**config.mk**
```make
export PLATFORM = asap7
export DESIGN_NAME = tug_of_war_ctrl
export DESIGN_NICKNAME = d
export VERILOG_FILES = /design/src/rtl/tow_pkg.sv /design/src/rtl/key_pulse.sv /design/src/rtl/tug_of_war_ctrl.sv
export SDC_FILE = /design/constraint.sdc
export NUM_CORES = 1
export LEC_CHECK = 0
export BUFFER_PORTS_ARGS = -buffer_cell BUFx2_ASAP7_75t_R
export CELL_PAD_IN_SITES_DETAIL_PLACEMENT = 1
export CELL_PAD_IN_SITES_GLOBAL_PLACEMENT = 1
export CORE_ASPECT_RATIO = 0.5
export CORE_MARGIN = 1.5
export CORE_UTILIZATION = 35
export CORNER = BC
export CTS_BUF_LIST = BUFx16f_ASAP7_75t_R
export DETAILED_ROUTE_END_ITERATION = 8
export GPL_TIMING_DRIVEN = 1
export PLACE_DENSITY_LB_ADDON = 0.12
export SLEW_MARGIN = 20
export SYNTH_ARGS = -nofsm -noshare
export SYNTH_HDL_FRONTEND = slang
export SYNTH_SLANG_ARGS = --single-unit
```
**constraint.sdc**
```tcl
# times in ps, capacitances in fF
create_clock -name clk -period 197 [get_ports clk]
set_clock_uncertainty 10 [all_clocks]
set_input_delay 0 -clock clk [delete_from_list [all_inputs] [get_ports clk]]
set_output_delay 0 -clock clk [all_outputs]
set_load 0.5 [all_outputs]
```
**src/rtl/tow_pkg.sv**
```systemverilog
// Shared types and constants for the tug-of-war round/score controller.
package tow_pkg;

  typedef enum logic [1:0] {
    PLAY     = 2'd0,
    POINT    = 2'd1,
    RECENTER = 2'd2,
    OVER     = 2'd3
  } tow_state_t;

  localparam int              LFSR_W    = 10;
  localparam logic [LFSR_W-1:0] LFSR_SEED = 10'h001;

endpackage : tow_pkg

```
**src/rtl/key_pulse.sv**
```systemverilog
// Raw key conditioning: two-flop synchroniser followed by a registered rising-edge detect.
// A held key produces a single one-cycle pulse, three clock edges after it is first sampled high.
module key_pulse (
  input  logic clk,
  input  logic reset,
  input  logic raw,
  output logic pulse
);

  logic sync_q1;
  logic sync_q2;
  logic prev_q;

  // NOTE: non-blocking assignments make each stage take the previous stage's old value,
  // which is what turns these three statements into a shift chain rather than a wire.
  always_ff @(posedge clk) begin
    if (reset) begin
      sync_q1 <= 1'b0;
      sync_q2 <= 1'b0;
      prev_q  <= 1'b0;
      pulse   <= 1'b0;
    end else begin
      sync_q1 <= raw;
      sync_q2 <= sync_q1;
      prev_q  <= sync_q2;
      pulse   <= sync_q2 & ~prev_q;
    end
  end

endmodule : key_pulse

```
**src/rtl/tug_of_war_ctrl.sv**
```systemverilog
// Round/score controller for the tug-of-war light chain.
// Define CPU_PLAYER_EN to replace the right key with an LFSR-driven CPU player.
module tug_of_war_ctrl
  import tow_pkg::*;
#(
  parameter int SCORE_MAX   = 7,
  parameter int SW          = 3,
  parameter int HOLD_CYCLES = 4,
  parameter int CPU_THRESH  = 200
) (
  input  logic          clk,
  input  logic          reset,
  input  logic          key_l,
  input  logic          key_r,
  input  logic          edge_l_on,
  input  logic          edge_r_on,
  output logic          L,
  output logic          R,
  output logic          resetround,
  output logic [SW-1:0] score_l,
  output logic [SW-1:0] score_r,
  output logic          game_over,
  output logic          winner_r
);

  localparam int HW = $clog2(HOLD_CYCLES + 1);

  tow_state_t    state_q, state_d;
  logic [HW-1:0] hold_q, hold_d;
  logic          pulse_l, pulse_r;
  logic          right_raw;
  logic          inc_l, inc_r;
  logic          fwd_l, fwd_r;

`ifdef CPU_PLAYER_EN
  logic [LFSR_W-1:0] lfsr_q;

  // Fibonacci LFSR, taps 10 and 7
  always_ff @(posedge clk) begin
    if (reset) lfsr_q <= LFSR_SEED;
    else       lfsr_q <= {lfsr_q[LFSR_W-2:0], lfsr_q[9] ^ lfsr_q[6]};
  end

  assign right_raw = (lfsr_q < LFSR_W'(CPU_THRESH));
`else
  assign right_raw = key_r;
`endif

  key_pulse u_key_l (
    .clk   (clk),
    .reset (reset),
    .raw   (key_l),
    .pulse (pulse_l)
  );

  key_pulse u_key_r (
    .clk   (clk),
    .reset (reset),
    .raw   (right_raw),
    .pulse (pulse_r)
  );

  // NOTE: every signal this block drives gets a default first; a path that skips an
  // assignment would otherwise infer a latch.
  always_comb begin
    state_d    = state_q;
    hold_d     = hold_q;
    L          = 1'b0;
    R          = 1'b0;
    resetround = 1'b0;
    inc_l      = 1'b0;
    inc_r      = 1'b0;
    fwd_l      = pulse_l & ~pulse_r;
    fwd_r      = pulse_r & ~pulse_l;

    unique case (state_q)
      PLAY: begin
        L = fwd_l;
        R = fwd_r;
        if (fwd_l && edge_l_on) begin
          inc_l = 1'b1;
          if (score_l == SW'(SCORE_MAX - 1)) begin
            state_d = OVER;
          end else begin
            state_d = POINT;
            hold_d  = '0;
          end
        end else if (fwd_r && edge_r_on) begin
          inc_r = 1'b1;
          if (score_r == SW'(SCORE_MAX - 1)) begin
            state_d = OVER;
          end else begin
            state_d = POINT;
            hold_d  = '0;
          end
        end
      end
      POINT: begin
        if (hold_q == HW'(HOLD_CYCLES - 1)) state_d = RECENTER;
        else                                hold_d  = hold_q + 1'b1;
      end
      RECENTER: begin
        resetround = 1'b1;
        state_d    = PLAY;
      end
      OVER: begin
        resetround = 1'b1;
      end
      default: state_d = PLAY;
    endcase
  end

  always_ff @(posedge clk) begin
    if (reset) begin
      state_q  <= PLAY;
      hold_q   <= '0;
      score_l  <= '0;
      score_r  <= '0;
      winner_r <= 1'b0;
    end else begin
      state_q <= state_d;
      hold_q  <= hold_d;
      if (inc_l) score_l <= score_l + 1'b1;
      if (inc_r) score_r <= score_r + 1'b1;
      if (inc_r && state_d == OVER) winner_r <= 1'b1;
    end
  end

  assign game_over = (state_q == OVER);

endmodule : tug_of_war_ctrl
```
==> results.md, run 1 <==
- Status: completed
- WS Path Type: register to register
- P&R area growth vs syn: 27.8%
- Total Die Area: about 85 µm²
- Share of the synthesized area in the top cell type: between 40% and 50%
- Final worst setup slack: 26.0 ps
- Power Density: between 20000 and 25000 nW/µm²
- LEAKAGE: 11.3 nW
- Fin util: 47.8%
- Hold slack: 1.08 ps
- Setup TNS: 0 ps
- Slew HR: about 81%
- Vias: ~890
- Cells after synthesis: approximately 100
- Post-synth ARST share: 0%
- CTS root buffer: BUFx16f
- Post-route ant nets: 0
- Vias in the first global route: 902
- Reg clk slew, reported paths: 9 ps
- WL M2: 103 µm
- Syn Nets: 107
- Area leader, netlist: DFFHQNx1
- Post-synthesis register bit count: 20
- Postcts setup bufs: 0
- Drt first pass iters: 2
- CTS buffer count: 3
- Maxcap violations: 0
- Skew-Pair Late Insertion Delay: 29 ps
- Count leader, synth: DFFHQNx1
- Power Total: 392 µW
- HP Class: input port to register
- Setup violators final: 0
- Starting DRT DRC Count: 19
- Crit path time final: 171 ps
- Post-route clock period utilization: ~87%
- WL per Instance: 1.48 µm
- First-pass GRT wire length: 396 µm
- Antenna cells: 0
- DP HPWL: 180 µm
- WP data arrival: 186 ps
- Worst-margin pin slew: 59.5 ps
- H-tree depth: 1
- Dpl cells: approximately 150
- Number of synthesis warnings: 1
- Total Routed Length: 235 µm
- Max Clock Freq: 5.85 GHz
- Critical Path Start Type: register
- DIE WIDTH: between 10 and 15 µm
- Crit path max-delay cell type: DFFHQNx1
- Fin. Hold Viols: 0
- Via-to-Cell Ratio: between 5 and 6
- Pin count of the biggest net entering global routing: 13
- Post-synth top cells: 20 x DFFHQNx1, 18 x INVx1, 11 x NOR2x1
- Starting density of the core: 37.4%
- CP required: 212 ps
- Layout Cells excl Fill: 159
- Worst-path cell chain: NAND2x2 -> OR4x2 -> OR3x2 -> XNOR2x1 -> AND2x4
- Grt ovf: 0
- CP top delay family: simple AND/OR/NAND/NOR gates
- Synth unique cells: 25
- Port Buffer Count: 16
- Final GP Congestion: 0.486
- Most used DFF post-synth: DFFHQNx1
- Die height: 7.31 µm
- Post-synthesis sequential area ratio: approximately 45%
- Crit Path Max Fanout: 5
- I/O pins: 17
- Placed cell area: 14.9 µm²
- DRC: 0
- Largest cells by area after synthesis: DFFHQNx1 45%, NOR2x1 7.4%, INVx1 6.1%, AND2x2 5.4%, AND3x1 4.0%
- Post-Syn Area: 13.0 µm²
- Critical path endpoint category: register
- Nets@finish: 136
- Fin area: 16.6 µm²
- Clock Path Buffers: 2
- Share of cells above drive strength 1: 45.0%
- Mean Syn Cell Area: ~0.13 µm²
- Pre-CTS WS: 22.4 ps
- CTS Sinks: 20
- Crit path largest cell delay: 44 ps
- FP Rows: 15
- Core Area: 34.8 µm²
- M3 routed WL: around 100 µm
- Maximum VDD drop: 0.00601 V
- TritonCTS clock tree: done
- WL M4: 20 µm
- Worst Path Buf+Inv: 0
- Slew Viols, Final: 0
- Overall Global Routing Usage: 3.78%
- Unrepaired setup endpoints after global routing: no
area by class of cell:
cell class | instances | area [µm²]
repair buffers | 27 | 2.00
multi-input cells | 60 | 6.09
well taps | 30 | 0.875
inverters | 18 | 0.787
flip-flops and latches | 20 | 5.83
clock buffers | 3 | 0.962
clock inverters | 1 | 0.0729
fillers | 243 | 18.2
metal layers:
layer / up-vias / GRT usage (%) / share of wire, %
M2: 464 / 7.64 / 44
M1: 376 / - / -
M7: - / 0 / 0
M5: 0 / 1.14 / 4.7
M4: 14 / 2.59 / 8.5
M3: 34 / 7.13 / 43
M6: 0 / 0 / 0
cell usage in the layout (no fill, tap or decap):
cell type,count
OR2x2,1
AOI21x1,1
OR3x2,1
NOR2x1,11
DFFHQNx1,20
NAND2x2,1
INVx1,18
AND2x4,1
BUFx16f,3
AND2x2,8
OAI21x1,1
OA211x2,2
XNOR2x1,1
OA21x2,5
AO221x1,1
OR3x1,4
INVx3,1
BUFx2,25
OR4x2,2
AND4x2,2
OA222x2,1
NAND2x1,5
OR2x4,1
XNOR2x2,2
AO21x1,3
AND3x1,6
BUFx3,2
kinds of logic (layout without fill, tap and decap cells):
family	count (synthesis)	after routing	synth area share [%]
XOR/XNOR	3	3	3.81
AO/OA/AOI/OAI	14	14	12.0
flip-flops	20	20	44.8
AND/OR/NAND/NOR	43	43	31.1
buffers and inverters	21	49	8.30
worst paths after layout:
kind                        start              to  slack (ps)  cells after the start
hold / removal          edge_r_on      score_r[0]           1                      5
hold reg to reg   u_key_r.sync_q2  u_key_r.prev_q          22                      1
setup reg to reg       state_q[0]      score_r[2]          26                      5
setup / recovery       state_q[0]      score_r[2]          26                      5
worst reg2reg max path, stage delays in order, from the launching register on:
cell and delay [ps]:
DFFHQNx1 44, NAND2x2 13, OR4x2 40, OR3x2 30, XNOR2x1 17, AND2x4 14
report_power, final:
group	switching [mW]	total, mW	internal, mW
combinational	0.0116	0.0246	0.0130
clock	0.0645	0.206	0.142
sequential	0.00257	0.161	0.158
repair_timing:
action | CTS | global route
gates resized for setup | 0 | 0
endpoints found under the setup margin | 0 | 0
hold buffers | 9 | 0
hold endpoints to repair | 11 | 0
sequential cells by signal, summed over array words and instances, names as in the netlist:
signal,cells
u_key_r.pulse,1
u_key_l.sync_q2,1
score_r,3
score_l,3
winner_r,1
u_key_r.prev_q,1
hold_q,3
state_q,2
u_key_l.prev_q,1
u_key_l.pulse,1
u_key_r.sync_q1,1
u_key_l.sync_q1,1
u_key_r.sync_q2,1
Power figures use the tool's default switching activity.
==> run 2: changes to the inputs <==
--- a/config.mk
+++ b/config.mk
@@ -5,7 +5,7 @@
 export SDC_FILE = /design/constraint.sdc
 export NUM_CORES = 1
 export LEC_CHECK = 0
-export BUFFER_PORTS_ARGS = -buffer_cell BUFx2_ASAP7_75t_R
+export BUFFER_PORTS_ARGS = -buffer_cell BUFx3_ASAP7_75t_R
 export CELL_PAD_IN_SITES_DETAIL_PLACEMENT = 1
 export CELL_PAD_IN_SITES_GLOBAL_PLACEMENT = 1
 export CORE_ASPECT_RATIO = 0.5
==> run 2 against run 1 <==
  * Combinational power is 5% higher
  * Utilization up 0.67 points
  * Sequential power barely moved
  * Final cell count is the same
  * Clock power is essentially flat
  * Sequential share of layout area is 0.49 points lower
  * Worst setup slack lost 1.6 ps
  * Global-route usage is essentially flat
  * Worst hold slack improved by 0.18 ps
  * Fmax down 0.91%
  * Largest cell class unchanged
  * Largest power group unchanged
  * Highest routed layer unchanged
==> results.md, run 2 (synthesis gave the netlist of run 1 again) <==
- Status: completed (unchanged)
- Final worst setup slack: 24.5 ps (was 26.0 ps)
- Worst setup endpoint: score_r[2] (unchanged)
- FP Rows: 15 (unchanged)
- Clock Path Buffers: 2 (unchanged)
- DP HPWL: 178 µm (was 180 µm)
- TritonCTS clock tree: done (unchanged)
- DIE WIDTH: 11.6 µm (unchanged)
- Post-route ant nets: 0 (unchanged)
- Share of cells above drive strength 1: 45.0% (unchanged)
- WS Path Type: register to register (unchanged)
- First-pass GRT wire length: 395 µm (was 396 µm)
- Starting DRT DRC Count: 5 (was 19)
- Worst-margin pin slew: 61.5 ps (was 59.5 ps)
- Setup violators final: 0 (unchanged)
- Unrepaired setup endpoints after global routing: no (unchanged)
- Fin. Hold Viols: 0 (unchanged)
- Worst Reg-to-Reg Cells: 5 (unchanged)
- Critical path endpoint category: register (unchanged)
- Starting density of the core: 37.4% (unchanged)
- R2R Setup Slk: 24 ps (was 26 ps)
- Post-route clock period utilization: 87.6% (was 86.8%)
- WL per Instance: 1.50 µm (was 1.48 µm)
- Skew-Pair Late Insertion Delay: 29 ps (about the same)
- Via-to-Cell Ratio: 5.60 (was 5.58)
- Slew HR: 80.8% (was 81.4%)
- Crit path time final: 173 ps (was 171 ps)
- GR Util M2: 7.58% (was 7.64%)
- Total Routed Length: 238 µm (was 235 µm)
- Vias in the first global route: 906 (was 902)
- Largest registers: hold_q (3), score_l (3), score_r (3) (unchanged)
- Setup TNS: 0 ps (unchanged)
- Final GP Congestion: 0.486 (about the same)
- CTS Sinks: 20 (unchanged)
- CTS buffer count: 3 (unchanged)
- Critical Path Start Type: register (unchanged)
- CTS root buffer: BUFx16f (unchanged)
- CP required: 211 ps (was 212 ps)
- Most frequent cells in the layout: 20 x DFFHQNx1, 18 x INVx1, 18 x BUFx3 (was 25 x BUFx2, 20 x DFFHQNx1, 18 x INVx1)
- Hold slack: 1.26 ps (was 1.08 ps)
- Drt first pass iters: 2 (unchanged)
- Maxcap violations: 0 (unchanged)
- Slew Viols, Final: 0 (unchanged)
- Nets@finish: 136 (unchanged)
- Post-cts sizing count: 0 (unchanged)
- Reg-to-reg startpoint: state_q[0] (unchanged)
- Grt ovf: 0 (unchanged)
- Pin count of the biggest net entering global routing: 13 (unchanged)
- WP data arrival: 186 ps (about the same)
- HP Class: input port to register (unchanged)
- Overall Global Routing Usage: 3.76% (was 3.78%)
- M3 Usage GRT: 7.32% (was 7.13%)
- H-tree depth: 1 (unchanged)
- Commonest non-fill, non-tap cell in the layout: DFFHQNx1 (was BUFx2)
- Top Usage Layer GRT: M2 (unchanged)
- Pre-CTS WS: 22.2 ps (was 22.4 ps)
- Antenna cells: 0 (unchanged)
- R2R Path End: score_r[2] (unchanged)
- LEAKAGE: 11.7 nW (was 11.3 nW)
- Total Die Area: 84.9 µm² (unchanged)
- Reg clk slew, reported paths: 9 ps (about the same)
- Die height: 7.31 µm (unchanged)
- Port Buffer Count: 16 (unchanged)
- M4 Track Usage GR: 2.40% (was 2.59%)
- Vias: 890 (was 888)
- DRC: 0 (unchanged)
- Max Clock Freq: 5.80 GHz (was 5.85 GHz)
- Crit Path Max Fanout: 5 (unchanged)
- I/O pins: 17 (unchanged)
- Crit path from: state_q[0] (unchanged)
- P&R area growth vs syn: 29.6% (was 27.8%)
- Maximum VDD drop: 0.00662 V (was 0.00601 V)
- Core Area: 34.8 µm² (unchanged)
- Power Density: 23400 nW/µm² (was 23600 nW/µm²)
-- run 2: cell types whose count changed in the layout (fill, tap and decap cells not counted) --
| cell | previous run | this run |
|---|---|---|
| BUFx3 | 2 | 18 |
| BUFx2 | 25 | 9 |
-- run 2: how the worst min path moves through the flow --
stage | endpoint | start | slack (ps) | depth (start not counted)
global placement | u_key_l.sync_q1 | key_l | 3 | 2
CTS | u_key_l.sync_q2 | reset | 1 | 4
finish | u_key_l.sync_q2 | reset | 1 | 4
detailed placement | u_key_l.sync_q1 | key_l | 3 | 2
floorplan | u_key_l.sync_q1 | key_l | -8 | 1
global route | u_key_r.sync_q2 | reset | 2 | 4
-- run 2: critical path, stage by stage, from the launching register on --
cell and delay (ps):
DFFHQNx1 45, NAND2x2 13, OR4x2 39, OR3x2 29
XNOR2x1 17, AND2x4 14
-- run 2: routing by layer --
metal | up-vias | wire length, µm
M3 | 33 | 106
M1 | 375 | -
M4 | 12 | 18
M2 | 470 | 104
M6 | 0 | 0
M7 | - | 0
M5 | 0 | 9
-- run 2: cell type report --
cell class	instances	area (µm²)
tap	30	0.875
fill	243	17.9
clock inverter	1	0.0729
timing repair buffer	27	2.23
multi-input combinational	60	6.09
inverter	18	0.787
clock buffer	3	0.962
sequential	20	5.83
-- run 2: power by group --
part           switching (mW)  internal [mW]
Sequential            0.00263          0.158
Combinational          0.0116         0.0142
Clock                  0.0652          0.142
Total                  0.0794          0.314
-- run 2: through the flow --
| stage | cell area (µm²) | util [%] | cells | power (mW) |
|---|---|---|---|---|
| 3_5_place_dp | 15.2 | 43.6 | 146 | 0.186 |
| 6_report | 16.9 | 48.5 | 159 | 0.394 |
| 5_1_grt | 16.9 | 48.5 | 159 | 0.401 |
| 3_3_place_gp | 15.2 | 43.6 | 146 | 0.186 |
| 4_1_cts | 16.9 | 48.5 | 159 | 0.396 |
| 2_1_floorplan | 13.0 | - | 101 | 0.180 |
-- run 2: timing repair --
item | 4_1_cts | 5_1_grt
hold endpoints to repair | 12 | 0
hold buffers | 9 | 0
setup buffers | 0 | 0
==> run 3: changes to the inputs <==
==> constraint.sdc (replaced) <==
# times in ps, capacitances in fF
create_clock -name clk -period 150 [get_ports clk]
set_clock_uncertainty 10 [all_clocks]
set_input_delay 0 -clock clk [delete_from_list [all_inputs] [get_ports clk]]
set_output_delay 0 -clock clk [all_outputs]
set_load 0.5 [all_outputs]
==> run 3 against run 2 <==
  * The run now ends with setup timing unresolved
  * Final cell count up 12%
  * Clock power is 30% higher
  * Final area rose by 12%
  * Global-route usage grew 0.47 points
  * Sequential power increased by 31%
  * Fmax rose by 7.0%
  * Worst hold slack better by 4.1 ps
  * Via count up 12%
  * Clock-buffer cell count unchanged
  * Non-clock buffer count up 19
  * Total power is 33% higher
  * Highest routed layer unchanged
==> results.md, run 3 (synthesis gave the netlist of run 1 again) <==
- Status: finished with violations (was completed)
- Failing checks: setup timing
- Drt first pass iters: 2 (unchanged)
- Flop pwr share: 40.3% (was 40.9%)
- WP data arrival: 176 ps (was 186 ps)
- Unrepaired setup endpoints after global routing: yes (was no)
- DRC: 0 (unchanged)
- FP Rows: 15 (unchanged)
- Final worst setup slack: -11.3 ps (was 24.5 ps)
- Clock Path Buffers: 2 (unchanged)
- Largest registers: hold_q (3), score_l (3), score_r (3) (unchanged)
- Critical Path Start Type: register (unchanged)
- Maxcap violations: 0 (unchanged)
- Setup violators final: 10 (was 0)
- CTS Sinks: 20 (unchanged)
- WL per Instance: 1.49 µm (was 1.50 µm)
- Slew HR: 81.1% (was 80.8%)
- Sw Share: 20.1% (was 20.2%)
- Share of total power in combinational logic: 8.2% (was 6.5%)
- Pre-CTS WS: -16.1 ps (was 22.2 ps)
- Crit path time final: 161 ps (was 173 ps)
- Hold slack: 5.39 ps (was 1.26 ps)
- Fin. Hold Viols: 0 (unchanged)
- I/O pins: 17 (unchanged)
- Antenna cells: 0 (unchanged)
- Clock power frac: 51.6% (was 52.5%)
- Via-to-Cell Ratio: 5.61 (was 5.60)
- Max Clock Freq: 6.20 GHz (was 5.80 GHz)
- Placed cell area: 16.6 µm² (was 15.2 µm²)
- Grt ovf: 0 (unchanged)
- DP HPWL: 197 µm (was 178 µm)
- Most frequent cells in the layout: 34 x BUFx3, 19 x DFFHQNx1, 17 x INVx1 (was 20 x DFFHQNx1, 18 x INVx1, 18 x BUFx3)
- Share of cells above drive strength 1: 55.4% (was 45.0%)
- Critical path endpoint category: register (unchanged)
- First-pass GRT wire length: 453 µm (was 395 µm)
- Nets@finish: 155 (was 136)
- Maximum VDD drop: 0.00849 V (was 0.00662 V)
- Fin area: 18.9 µm² (was 16.9 µm²)
- Reg clk slew, reported paths: 8 ps (was 9 ps)
- Hold path startpoint: reset (unchanged)
- Starting density of the core: 37.4% (unchanged)
- Vias in the first global route: 1021 (was 906)
- Die height: 7.31 µm (unchanged)
- LEAKAGE: 14.9 nW (was 11.7 nW)
- Skew-Pair Late Insertion Delay: 29 ps (about the same)
- Power Density: 27700 nW/µm² (was 23400 nW/µm²)
- HP Class: input port to register (unchanged)
- H-tree depth: 1 (unchanged)
- R2R Setup Slk: -11 ps (was 24 ps)
- DIE WIDTH: 11.6 µm (unchanged)
- Pin count of the biggest net entering global routing: 13 (unchanged)
- Fin util: 54.3% (was 48.5%)
- Worst-margin pin slew: 60.5 ps (was 61.5 ps)
- Power Internal: 418 µW (was 314 µW)
- Final GP Congestion: 0.496 (was 0.486)
- Starting DRT DRC Count: 3 (was 5)
- Overall Global Routing Usage: 4.23% (was 3.76%)
- WS Path Type: register to register (unchanged)
- CP required: 165 ps (was 211 ps)
- Post-route clock period utilization: 108% (was 87.6%)
- Vias: 999 (was 890)
- Port Buffer Count: 16 (unchanged)
- Total Routed Length: 265 µm (was 238 µm)
- TritonCTS clock tree: done (unchanged)
- Slew Viols, Final: 0 (unchanged)
- Crit path from: state_q[0] (unchanged)
- Post-route ant nets: 0 (unchanged)
- Total Die Area: 84.9 µm² (unchanged)
- Power Total: 524 µW (was 394 µW)
- Crit Path Max Fanout: 3 (was 5)
- Core Area: 34.8 µm² (unchanged)
- CTS root buffer: BUFx16f (unchanged)
- P_sw: 105 µW (was 79.5 µW)
- CTS buffer count: 3 (unchanged)
- P&R area growth vs syn: 45.2% (was 29.6%)
- Commonest non-fill, non-tap cell in the layout: BUFx3 (was DFFHQNx1)
- Reg-to-reg startpoint: state_q[0] (unchanged)
[run 3: changes by cell type in the layout (fill, tap and decap cells not counted)]
cell      change
NOR2x2        +1
NOR2x1        -1
BUFx3        +16
NAND2x2       +1
INVx1         -1
AND3x1        -1
DFFHQNx1      -1
NAND2x1       -1
INVx4         +1
AND3x2        +1
BUFx6f        +3
DFFHQNx2      +1
[run 3: repair_timing]
| action | 4_1_cts | 5_1_grt |
|---|---|---|
| hold buffers | 9 | 0 |
| setup buffers | 3 | 0 |
| endpoints found under the setup margin | 9 | 14 |
| gates cloned | 0 | 0 |
| gates resized for setup | 6 | 3 |
| endpoints found under the hold margin | 11 | 0 |
| pin swaps | 3 | 2 |
[run 3: final cells by class]
cell class,instances,area (µm²)
fillers,255,15.9
clock buffers,3,0.962
inverters,18,0.831
multi-input cells,60,6.23
clock inverters,1,0.0729
repair buffers,46,4.07
well taps,30,0.875
flip-flops and latches,20,5.85
[run 3: worst paths after layout]
check	to	cells past startpoint
min	state_q[0]	5
max	score_r[2]	5
max reg2reg	score_r[2]	5
min reg2reg	u_key_r.prev_q	1
[run 3: layer usage]
metal,track usage [%],wire [µm],up-vias
M3,8.75,126,28
M5,1.20,10,0
M2,8.24,113,542
M4,2.35,15,15
M6,0,0,0
M1,-,-,414
M7,0,0,-
[run 3: power by group through the flow]
stage	sequential (mW)	clock (mW)	combinational, mW
6_report	0.211	0.270	0.0427
5_1_grt	0.211	0.279	0.0446
4_1_cts	0.211	0.272	0.0420
3_5_place_dp	0.216	0	0.0342
3_3_place_gp	0.216	0	0.0340
2_1_floorplan	0.216	0	0.0206
[run 3: worst max-delay path, cell delays in order (launching register included)]
cell and delay, ps:
DFFHQNx2 46, NAND2x2 8, OR4x2 35, OR3x2 27, XNOR2x1 17, AND2x4 14
[run 3: per-stage QoR]
stage                     setup TNS [ps]  std cells
after floorplan                    -94.0        101
after global placement              -101        162
after detailed placement            -107        162
after CTS                          -45.9        178
after global routing               -85.1        178
final                              -44.0        178
